File: config.mk
export PLATFORM = ihp-sg13g2
export DESIGN_NAME = usb_pkt_rx
export DESIGN_NICKNAME = d
export VERILOG_FILES = /design/src/rtl/usb_pkt_rx.sv
export SDC_FILE = /design/constraint.sdc
export NUM_CORES = 1
export LEC_CHECK = 0
export ABC_AREA = 1
export BUFFER_PORTS_ARGS = -buffer_cell sg13g2_buf_2
export CORE_ASPECT_RATIO = 1.2
export CORE_MARGIN = 20
export CORE_UTILIZATION = 54
export DETAILED_ROUTE_END_ITERATION = 8
export GPL_ROUTABILITY_DRIVEN = 0
export PLACE_DENSITY_LB_ADDON = 0.12
export SYNTH_ARGS = -nofsm -noshare
export SYNTH_HDL_FRONTEND = slang
export SYNTH_SLANG_ARGS = --single-unit
File: constraint.sdc
create_clock -name clk -period 2.9 [get_ports clk]
set_clock_uncertainty 0.15 [all_clocks]
set_input_delay 0.58 -clock clk [delete_from_list [all_inputs] [get_ports clk]]
set_output_delay 0.58 -clock clk [all_outputs]
set_load 0.1 [all_outputs]
File: src/rtl/usb_pkt_rx.sv
// rtl/usb_pkt_rx.sv - UTMI receive packet decoder: PID check, token decode, CRC5/CRC16 check, CRC strip
// Reports one pkt_done per packet with pass/fail status and error code.
module usb_pkt_rx #(
    parameter int MAX_DATA_LEN = 64
) (
    input  logic        clk,
    input  logic        rst,
    input  logic        rx_active,
    input  logic        rx_valid,
    input  logic        rx_error,
    input  logic [7:0]  rx_data,
    output logic [3:0]  pid,
    output logic        pid_valid,
    output logic        tok_valid,
    output logic [6:0]  tok_addr,
    output logic [3:0]  tok_endp,
    output logic [10:0] frame_num,
    output logic        data_valid,
    output logic [7:0]  data,
    output logic        pkt_done,
    output logic        pkt_ok,
    output logic        pkt_err,
    output logic [2:0]  err_code
);
    localparam int CW = $clog2(MAX_DATA_LEN + 4);
    localparam logic [CW-1:0] CNT_FULL = CW'(MAX_DATA_LEN + 2);
    localparam logic [CW-1:0] CNT_TWO  = CW'(2);

    typedef enum logic [2:0] {S_IDLE, S_PID, S_TOKEN, S_DATA, S_HSHK, S_DRAIN} state_t;
    state_t state, state_nx;

    logic          act_q;
    logic [CW-1:0] cnt;
    logic [4:0]    crc5;
    logic [15:0]   crc16;
    logic [7:0]    b1;
    logic [2:0]    b2;
    logic [7:0]    h0, h1;
    logic          e_rx, e_pid, e_ovf, e_len;
    logic          set_rx, set_pid, set_ovf, set_len;
    logic          byte_ok, pid_good, eop, end_ok;
    logic [2:0]    end_code;

    function automatic logic [4:0] crc5_byte(input logic [4:0] c, input logic [7:0] d);
        logic [4:0] r;
        r = c;
        for (int i = 0; i < 8; i++)
            r = (r[4] ^ d[i]) ? ({r[3:0], 1'b0} ^ 5'h05) : {r[3:0], 1'b0};
        return r;
    endfunction

    function automatic logic [15:0] crc16_byte(input logic [15:0] c, input logic [7:0] d);
        logic [15:0] r;
        r = c;
        for (int i = 0; i < 8; i++)
            r = (r[15] ^ d[i]) ? ({r[14:0], 1'b0} ^ 16'h8005) : {r[14:0], 1'b0};
        return r;
    endfunction

    assign byte_ok  = rx_active & rx_valid & ~rx_error;
    assign pid_good = (rx_data[7:4] == ~rx_data[3:0]);
    assign eop      = (state != S_IDLE) & ~rx_active;

    always_comb begin
        state_nx = state;
        set_rx   = 1'b0;
        set_pid  = 1'b0;
        set_ovf  = 1'b0;
        set_len  = 1'b0;
        if (state == S_IDLE) begin
            if (rx_active && !act_q) state_nx = S_PID;
        end else if (!rx_active) begin
            state_nx = S_IDLE;
        end else if (rx_error) begin
            set_rx   = 1'b1;
            state_nx = S_DRAIN;
        end else if (rx_valid) begin
            case (state)
                S_PID: begin
                    if (!pid_good) begin
                        set_pid  = 1'b1;
                        state_nx = S_DRAIN;
                    end else begin
                        case (rx_data[3:0])
                            4'h1, 4'h9, 4'hD, 4'h5: state_nx = S_TOKEN;
                            4'h3, 4'hB:             state_nx = S_DATA;
                            4'h2, 4'hA, 4'hE:       state_nx = S_HSHK;
                            default: begin
                                set_len  = 1'b1;
                                state_nx = S_DRAIN;
                            end
                        endcase
                    end
                end
                S_TOKEN: if (cnt == CNT_TWO) begin
                    set_len  = 1'b1;
                    state_nx = S_DRAIN;
                end
                S_DATA: if (cnt == CNT_FULL) begin
                    set_ovf  = 1'b1;
                    state_nx = S_DRAIN;
                end
                S_HSHK: begin
                    set_len  = 1'b1;
                    state_nx = S_DRAIN;
                end
                default: ;
            endcase
        end
    end

    // Latched errors outrank anything judged at end of packet.
    always_comb begin
        end_code = 3'd0;
        if (e_rx)       end_code = 3'd5;
        else if (e_pid) end_code = 3'd1;
        else if (e_ovf) end_code = 3'd6;
        else if (e_len) end_code = 3'd4;
        else begin
            case (state)
                S_PID:   end_code = 3'd4;
                S_TOKEN: if (cnt != CNT_TWO) end_code = 3'd4;
                         else if (crc5 != 5'b01100) end_code = 3'd2;
                S_DATA:  if (cnt < CNT_TWO) end_code = 3'd4;
                         else if (crc16 != 16'h800D) end_code = 3'd3;
                default: ;
            endcase
        end
        end_ok = (end_code == 3'd0);
    end

    always_ff @(posedge clk or posedge rst) begin
        if (rst) begin
            state <= S_IDLE;
            act_q <= 1'b0;
        end else begin
            state <= state_nx;
            act_q <= rx_active;
        end
    end

    always_ff @(posedge clk or posedge rst) begin
        if (rst) begin
            cnt <= '0; crc5 <= 5'h1F; crc16 <= 16'hFFFF;
            b1 <= '0; b2 <= '0; h0 <= '0; h1 <= '0;
            e_rx <= 1'b0; e_pid <= 1'b0; e_ovf <= 1'b0; e_len <= 1'b0;
            pid <= '0; pid_valid <= 1'b0; tok_valid <= 1'b0;
            tok_addr <= '0; tok_endp <= '0; frame_num <= '0;
            data_valid <= 1'b0; data <= '0;
            pkt_done <= 1'b0; pkt_ok <= 1'b0; pkt_err <= 1'b0; err_code <= '0;
        end else begin
            pid_valid  <= 1'b0;
            tok_valid  <= 1'b0;
            data_valid <= 1'b0;
            pkt_done   <= 1'b0;
            pkt_ok     <= 1'b0;
            pkt_err    <= 1'b0;
            err_code   <= 3'd0;
            if (state == S_IDLE) begin
                cnt <= '0; crc5 <= 5'h1F; crc16 <= 16'hFFFF;
                e_rx <= 1'b0; e_pid <= 1'b0; e_ovf <= 1'b0; e_len <= 1'b0;
            end else begin
                e_rx  <= e_rx  | set_rx;
                e_pid <= e_pid | set_pid;
                e_ovf <= e_ovf | set_ovf;
                e_len <= e_len | set_len;
            end
            if (byte_ok && state == S_PID && pid_good) begin
                pid       <= rx_data[3:0];
                pid_valid <= 1'b1;
            end
            if (byte_ok && state == S_TOKEN && cnt != CNT_TWO) begin
                crc5 <= crc5_byte(crc5, rx_data);
                cnt  <= cnt + 1'b1;
                if (cnt == '0) b1 <= rx_data;
                else           b2 <= rx_data[2:0];
            end
            // Two-byte holding pipe keeps the trailing CRC16 off the data output.
            if (byte_ok && state == S_DATA && cnt != CNT_FULL) begin
                crc16 <= crc16_byte(crc16, rx_data);
                cnt   <= cnt + 1'b1;
                h0    <= rx_data;
                h1    <= h0;
                if (cnt >= CNT_TWO) begin
                    data       <= h1;
                    data_valid <= 1'b1;
                end
            end
            if (eop) begin
                pkt_done <= 1'b1;
                pkt_ok   <= end_ok;
                pkt_err  <= ~end_ok;
                err_code <= end_code;
                if (state == S_TOKEN && end_ok) begin
                    tok_valid <= 1'b1;
                    tok_addr  <= b1[6:0];
                    tok_endp  <= {b2, b1[7]};
                    frame_num <= {b2, b1};
                end
            end
        end
    end
endmodule

## Yosys cells after proc, flatten, opt, wreduce, memory -nomap -nowiden

Index checks and enable logic that the tools add are counted.

| cells by class | value |
|---|---|
| $add $sub $neg | 1 |
| $lt $le $gt $ge | 2 |
| equal/unequal tests | 25 |
| multiplexer cells | 78 |
| bitwise logic cells | 44 |
| reduce and logical (&&, ||, !) cells | 25 |

Operators by type and width:

| kind | count |
|---|---|
| two-way mux 16 bit | 10 |
| two-way mux 3 bit | 23 |
| two-way mux 1 bit | 34 |
| NOT 3 bit | 8 |
| two-way mux 7 bit | 3 |
| equality test 4 bit (second input constant) | 5 |
| case mux 3 bit (3 select lines) | 2 |
| != test 16 bit (second input constant) | 1 |
| NOT 2 bit | 8 |
| XOR 1 bit | 16 |
| case mux 3 bit (4 select lines) | 1 |
| two-way mux 5 bit | 2 |
| != test 5 bit (second input constant) | 2 |
| OR reduction 9 bit | 1 |
| equality test 4 x 2 -> 1 bit (second input constant) | 2 |
| logical AND 1 bit | 8 |
| AND reduction 2 bit | 4 |
| adder 7 x 1 -> 7 bit (second input constant) | 1 |
| equality test 7 x 2 -> 1 bit (second input constant) | 1 |
| equality test 7 bit (second input constant) | 1 |
| >= comparator 7 x 2 -> 1 bit (second input constant) | 1 |
| zero test 7 bit | 1 |
| less-than comparator 7 x 2 -> 1 bit (second input constant) | 1 |
| != test 7 x 1 -> 1 bit (second input constant) | 1 |
| 25 further kinds | 38 |

| word-level totals | value |
|---|---|
| register bits after elaboration | 106 |
| output and inout bits | 43 |

## Logic depth before layout (Yosys ltp)

Gate-level depths: netlist of run 1.

| logic depth | value |
|---|---|
| word-level depth | 17 |
| gate-level depth with buffers | 15 |

## Worst setup path before layout of run 1

Ideal clock, no wire load.

| path | value |
|---|---|
| path kind | input to register |
| start | input rx_data[0] |
| end | register crc16[15] |
| setup time | 0.117 ns |
| arrival | 1.414 ns |
| required time | 2.633 ns |
| path slack | 1.219 ns |
| cell stages on the path | 10 |
| path buffers | 1 |
| path through | buf_8 xnor2_1 xnor2_1 xnor2_1 nand2_1 nand2_1 nand2_1 nand3_1 nand3_1 nand2_1 |

| on the way | value |
|---|---|
| longest elaborated chain between the ends | 17 |

Ends and longest elaborated chain:

| what | line | text |
|---|---|---|
| start: declaration | 11 | `input logic [7:0] rx_data,` |
| XOR 1 bit | 56 | `r = (r[15] ^ d[i]) ? ({r[14:0], 1'b0} ^ 16'h8005) : {r[14:0], 1'b0};` |
| two-way mux 16 bit | 56 |  |
| XOR 1 bit | 56 |  |
| two-way mux 16 bit | 56 |  |
| XOR 1 bit | 56 |  |
| two-way mux 16 bit | 56 |  |
| XOR 1 bit | 56 |  |
| two-way mux 16 bit | 56 |  |
| XOR 1 bit | 56 |  |
| two-way mux 16 bit | 56 |  |
| XOR 1 bit | 56 |  |
| two-way mux 16 bit | 56 |  |
| XOR 1 bit | 56 |  |
| two-way mux 16 bit | 56 |  |
| XOR 1 bit | 56 |  |
| two-way mux 16 bit | 56 |  |
| two-way mux 16 bit | 179 | `if (byte_ok && state == S_DATA && cnt != CNT_FULL) begin` |
| end signal: assignment | 180 | `crc16 <= crc16_byte(crc16, rx_data);` |
| end: declaration | 35 | `logic [15:0] crc16;` |

No other way between the ends.
A chain may end at the register's enable or synchronous reset.

## Worst setup path in the final report of run 1

| path | value |
|---|---|
| start | input rx_active |
| end | register h1[4] |

| on the way | value |
|---|---|
| longest elaborated chain between the ends | 4 |

Ends and longest elaborated chain:

| what | line | text |
|---|---|---|
| start: declaration | 8 | `input logic rx_active,` |
| AND 1 bit (2 in series) | 60 | `assign byte_ok = rx_active & rx_valid & ~rx_error;` |
| logical AND 1 bit (2 in series) | 179 |  |
| end signal: assignment | 145 | `b1 <= '0; b2 <= '0; h0 <= '0; h1 <= '0;` |
| end signal: assignment | 183 | `h1 <= h0;` |
| end: declaration | 38 | `logic [7:0] h0, h1;` |

No other way between the ends.

==> flow_metrics.env, run 1 <==
export IMPL_p_seq_share_pct=61.6
export IMPL_ys_ff_latch=95
export IMPL_drt_iter0_markers=201
export IMPL_routedWlPerCell_um=23.5
export IMPL_slowest_stage="nor2_2"
export IMPL_end_kind="flip-flop"
export IMPL_crit_chain="buf_2, inv_2, nor3_1, inv_1, nor2_2, buf_2, buf_1, buf_1, nand2_1, o21ai_1"
export IMPL_path_class="primary input to flip-flop"
export IMPL_worst_r2r_path_depth=11
export IMPL_p_sw_share_pct=22.4
export IMPL_hold_viol_final=0
export IMPL_cts_buffers=17
export IMPL_worst_hold_slack_ns=0.139
export IMPL_powerDensity_mw_per_mm2=331
export IMPL_syn_inst=525
export IMPL_min_path_type="flip-flop to flip-flop"
export IMPL_seqCellArea_mm2=0.00465
export IMPL_yosysMostFrequentCell="dfrbpq_1"
export IMPL_placeableCoreArea_mm2=0.0152
export IMPL_synth_common_cells="95 x dfrbpq_1, 68 x nand2_1, 53 x inv_1, 53 x o21ai_1"
export IMPL_ios=56
export IMPL_status="complete, but fails checks"
export IMPL_period_share_pct=64.1
export IMPL_hpwl_um=11200
export IMPL_vias=3511
export IMPL_grt_pass1_vias=3642
export IMPL_layout_drive_gt1_share_pct=20.2
export IMPL_nets=614
export IMPL_antenna_found_initial=0
export IMPL_synth_warnings=1
export IMPL_hold_buffers=0
export IMPL_synthFlopType="dfrbpq_1"
export IMPL_dr_pass1_iters=4
export IMPL_cts_tree="done"
export IMPL_grt_pass1_wl_um=22700
export IMPL_clock_power_share_pct=23.3
export IMPL_initial_core_util_pct=56.7
export IMPL_yosys_top_cells_area="dfrbpq_1 54%, nand2_1 5.7%, o21ai_1 5.6%, xnor2_1 4.6%, a21oi_1 4.3%"
export IMPL_wl_metal3_um=5700
export IMPL_slew_headroom_pct=90.7
export IMPL_power_net_switching_mw=0.695
export IMPL_netlist_area_leader_share_pct=54.1
export IMPL_viasPerCell=5.85
export IMPL_startpoint_type="primary input"
export IMPL_cts_setup_buffers=0
export IMPL_fillers=807
export IMPL_syn2layout_area_growth_pct=9.15
export IMPL_slowest_delay_ns=0.21
export IMPL_rsz0062_at_grt="false"
export IMPL_metal2Wirelength_um=7950
export IMPL_rows=35
export IMPL_grt_max_degree=17
export IMPL_overflow=0
export IMPL_yosysTopAreaCell="dfrbpq_1"
export IMPL_h_tree_depth=4
export IMPL_wl_metal4_um=425
export IMPL_ys_seq_area_share_pct=54.1
export IMPL_clock_latency_ns=0.34
export IMPL_ant_nets=0
export IMPL_p_leak_nw=408
export IMPL_final_min_clock_period_ns=1.86
export IMPL_fmax_ghz=0.538
export IMPL_cts_root_buf="buf_4"
export IMPL_ys_types=30
export IMPL_setup_viol=0
export IMPL_cap_violations=0
export IMPL_syn_area_mm2=0.00860
export IMPL_p_int_mw=2.41
export IMPL_wl_um=14100
export IMPL_critPathRequiredTime_ns=2.96
export IMPL_nWellTaps=0
export IMPL_clock_sinks=95
export IMPL_tightest_slew_ns=0.233
export IMPL_clock_path_buffers=2
export IMPL_critical_path_arrival_ns=1.92
export IMPL_drc=0
export IMPL_fp_dieArea_mm2=0.0277
export IMPL_synth_fp_nets=538
export IMPL_cts_repair_resized=0
export IMPL_hold_depth=2
export IMPL_die_w_um=155
export IMPL_worst_path_buf_inv=6
export IMPL_grt_total_usage_pct=7.26
export IMPL_peakVddDrop_uv=2530
export IMPL_synth_avg_cell_area_um2=16.4
export IMPL_crit_fanout=8
export IMPL_place_ws_ns=0.714
export IMPL_p_comb_share_pct=15.2
export IMPL_multi_input_area_mm2=0.00323
export IMPL_violations="max-fanout violations"
export IMPL_worstSetupPathDepth=10
export IMPL_port_buffer_count=55
export IMPL_tns_ns=0
export IMPL_die_h_um=178
export IMPL_cp_top_family="buffers and inverters"
export IMPL_clk_pin_slew_ns=0.04
export IMPL_n_antenna_cell=0
export IMPL_drv_slew=0
export IMPL_worst_slack_ns=1.04
export IMPL_drv_fanout=1
==> placed cells by master (no fill, tap or decap), types with 3 or more instances in the layout <==
master and instances:
xor2_1 10, inv_1 54, o21ai_1 53, nand4_1 6, dfrbpq_1 95, buf_2 56
xnor2_1 27, nand3_1 33, a21oi_1 41, nand2_1 68, inv_2 5, nor3_1 6
nor2_1 41, buf_8 16, mux2_1 4, nor2_2 8, nand3b_1 3, buf_1 30
nand2_2 28
==> path summary, 6_finish.rpt <==
| check | startpoint | end | slack [ns] |
|---|---|---|---|
| max in group asynchronous | rst | cnt[0] | 1.50 |
| min in group asynchronous | rst | data[1] | 0.37 |
| setup reg to reg | state[2] | tok_addr[5] | 1.16 |
| hold / removal | h0[7] | h1[7] | 0.14 |
| hold reg to reg | h0[7] | h1[7] | 0.14 |
| setup / recovery | rx_active | h1[4] | 1.04 |
==> registers in the layout, summed over array words and instances, names as in the netlist, 3 cells and up <==
register	flops
cnt	7
tok_endp	4
h1	8
crc16	16
crc5	5
err_code	3
data	8
b1	8
h0	8
tok_addr	6
b2	3
pid	4
state	3
==> cell families (layout without fill, tap and decap cells) <==
group           count (synthesis)  after routing  synth area share, %
compound gates                 95             95                 10.1
flops                          95             95                 54.1
buf+inv                        91            166                 8.35
simple gates                  203            203                 20.4
mux                             4              4                0.844
xor+xnor                       37             37                 6.24
==> stage by stage <==
| step | cells | total power, mW | area, µm² | util (%) |
|---|---|---|---|---|
| after floorplan | 525 | 2.32 | 8600 | - |
| after global placement | 582 | 2.40 | 8990 | 59.3 |
| after detailed placement | 582 | 2.40 | 8990 | 59.3 |
| after CTS | 600 | 3.13 | 9390 | 61.9 |
| after global routing | 600 | 3.22 | 9390 | 61.9 |
| final | 600 | 3.11 | 9390 | 61.9 |
==> final cells by class <==
class	count	area share, %
multi-input combinational	339	34.4
clock inverter	1	0.0580
sequential	95	49.6
clock buffer	17	4.17
timing repair buffer	86	7.73
inverter	62	4.08
==> power by group through the flow <==
stage | clock (mW) | sequential (mW) | combinational, mW
floorplan | 0 | 2.07 | 0.252
global placement | 0 | 1.93 | 0.467
detailed placement | 0 | 1.93 | 0.474
CTS | 0.741 | 1.91 | 0.476
global route | 0.785 | 1.92 | 0.516
finish | 0.722 | 1.91 | 0.472
==> per-layer routing <==
| layer | GRT usage, % | up-vias | part of all wire [%] |
|---|---|---|---|
| Metal1 | - | 1908 | - |
| Metal2 | 20.0 | 1549 | 57 |
| Metal3 | 10.2 | 54 | 40 |
| Metal4 | 0.101 | 0 | 3.0 |
| Metal5 | 0 | - | 0 |
==> worst min-delay path: cells and delay by family, from the launching register on <==
kind | cells | cell delay (ns)
flip-flops | 1 | 0.18
AO/OA/AOI/OAI | 1 | 0.04
AND/OR/NAND/NOR | 1 | 0.04
Power figures use the tool's default switching activity.
==> run 2, diff against run 1 <==
--- a/config.mk
+++ b/config.mk
@@ -9,7 +9,7 @@
 export BUFFER_PORTS_ARGS = -buffer_cell sg13g2_buf_2
 export CORE_ASPECT_RATIO = 1.2
 export CORE_MARGIN = 20
-export CORE_UTILIZATION = 54
+export CORE_UTILIZATION = 53
 export DETAILED_ROUTE_END_ITERATION = 8
 export GPL_ROUTABILITY_DRIVEN = 0
 export PLACE_DENSITY_LB_ADDON = 0.12
==> constraint.sdc (replaced) <==
create_clock -name clk -period 1.65 [get_ports clk]
set_clock_uncertainty 0.15 [all_clocks]
set_input_delay 0.33 -clock clk [delete_from_list [all_inputs] [get_ports clk]]
set_output_delay 0.33 -clock clk [all_outputs]
set_load 0.1 [all_outputs]
==> flow_metrics.env, run 2 (synthesis gave the netlist of run 1 again) <==
export IMPL_ant_nets=0
export IMPL_grt_pass1_wl_um=23600
export IMPL_worstSetupPathDepth=10
export IMPL_dr_pass1_iters=4
export IMPL_slowest_delay_ns=0.23
export IMPL_tns_ns=0
export IMPL_tightest_slew_ns=0.242
export IMPL_end_kind="flip-flop"
export IMPL_die_w_um=156
export IMPL_p_leak_nw=428
export IMPL_viasPerCell=5.77
export IMPL_worst_slack_ns=0.122
export IMPL_die_h_um=180
export IMPL_antenna_found_initial=0
export IMPL_r2r_start="crc16[13]"
export IMPL_period_share_pct=92.6
export IMPL_drv_slew=0
export IMPL_wl_um=14500
export IMPL_rows=36
export IMPL_cp_common_cell="nand2_2"
export IMPL_path_class="flip-flop to flip-flop"
export IMPL_crit_start="crc16[13]"
export IMPL_final_min_clock_period_ns=1.53
export IMPL_hpwl_um=11400
export IMPL_startpoint_type="flip-flop"
export IMPL_clock_latency_ns=0.34
export IMPL_final_cell_mix="91 x dfrbpq_1, 66 x nand2_1, 60 x buf_2"
export IMPL_h_tree_depth=4
export IMPL_fp_dieArea_mm2=0.0281
export IMPL_slowest_stage="dfrbpq_1"
export IMPL_crit_fanout=8
export IMPL_clk_pin_slew_ns=0.03
export IMPL_slew_headroom_pct=90.4
export IMPL_setup_viol=0
export IMPL_final_common_cell="dfrbpq_1"
export IMPL_powerDensity_mw_per_mm2=572
export IMPL_largest_register_ffs=16
export IMPL_critPathRequiredTime_ns=1.72
export IMPL_initial_core_util_pct=54.7
export IMPL_syn2layout_area_growth_pct=12.3
export IMPL_ios=56
export IMPL_drc=0
export IMPL_grt_pass1_vias=3756
export IMPL_placeableCoreArea_mm2=0.0157
export IMPL_rrSetupSlack_ns=0.12
export IMPL_final_core_util_pct=61.4
export IMPL_nets=643
export IMPL_clock_sinks=95
export IMPL_n_antenna_cell=0
export IMPL_worst_r2r_path_depth=10
export IMPL_cp_top_family="simple AND/OR/NAND/NOR gates"
export IMPL_status="complete, but fails checks"
export IMPL_cts_root_buf="buf_4"
export IMPL_grt_max_degree=17
export IMPL_drv_fanout=1
export IMPL_crit_chain="nand4_1, nor2_1, nand2_2, nand3_1, nand3b_1, nor3_2, nand2_2, buf_4, nand2_2, nand2_2"
export IMPL_cap_violations=0
export IMPL_min_path_type="primary input to flip-flop"
export IMPL_top_register="crc16"
export IMPL_clock_path_buffers=2
export IMPL_drt_iter0_markers=135
export IMPL_peakVddDrop_uv=9390
export IMPL_port_buffer_count=55
export IMPL_nWellTaps=0
export IMPL_fmax_ghz=0.654
export IMPL_violations="max-fanout violations"
export IMPL_place_ws_ns=0.0409
export IMPL_hold_viol_final=0
export IMPL_routedWlPerCell_um=23.1
export IMPL_overflow=0
export IMPL_worst_path_buf_inv=1
export IMPL_layout_drive_gt1_share_pct=21.6
export IMPL_r2r_end="tok_addr[3]"
export IMPL_endpoint="tok_addr[3]"
export IMPL_vias=3627
export IMPL_cts_tree="done"
export IMPL_grt_total_usage_pct=7.38
export IMPL_cts_buffers=17
export IMPL_critical_path_arrival_ns=1.60
==> run 2: area by class of cell <==
| type | instances | area, µm² |
|---|---|---|
| multi-input combinational | 339 | 3240 |
| clock inverter | 1 | 5.44 |
| clock buffer | 17 | 392 |
| inverter | 62 | 385 |
| fill | 844 | 6080 |
| sequential | 95 | 4660 |
| timing repair buffer | 115 | 974 |
==> run 2: timing repair <==
action	CTS	global route
resized for setup	0	13
setup endpoints to repair	0	12
setup buffers	0	4
hold buffers	0	0
==> run 2: how the worst min path moves through the flow <==
stage | start | end | cells after the start
4_1_cts | rx_error | e_rx | 3
3_5_place_dp | b1[0] | b1[0] | 2
3_3_place_gp | b1[1] | b1[1] | 2
2_1_floorplan | b1[0] | b1[0] | 2
5_1_grt | rx_error | e_rx | 3
6_report | rx_error | e_rx | 3
==> run 2: per-layer routing <==
layer	GRT usage, %	share of wire [%]	routed length [µm]
Metal5	0	0	0
Metal4	0	1.7	244
Metal3	10.6	41	5990
Metal2	20.1	57	8280
==> run 2: through the flow <==
| stage | hold WS, ns | instances | power, mW | area (µm²) |
|---|---|---|---|---|
| final | 0.0568 | 629 | 5.52 | 9660 |
| after global routing | 0.0459 | 629 | 5.71 | 9660 |
| after CTS | 0.0475 | 625 | 5.51 | 9590 |
| after detailed placement | 0.132 | 607 | 4.23 | 9190 |
| after global placement | 0.128 | 607 | 4.23 | 9190 |
| after floorplan | 0.118 | 525 | 4.06 | 8610 |
==> run 2: where the power goes <==
group	switching, mW	total (mW)	internal (mW)
Sequential	0.0640	3.36	3.30
Clock	0.553	1.29	0.733
Combinational	0.633	0.871	0.238
Total	1.25	5.52	4.27
==> run 2: worst min-delay path: cells and delay by family <==
| family | cells | cell delay (ns) |
|---|---|---|
| buf+inv | 1 | 0.07 |
| simple gates | 1 | 0.04 |
| compound gates | 1 | 0.07 |
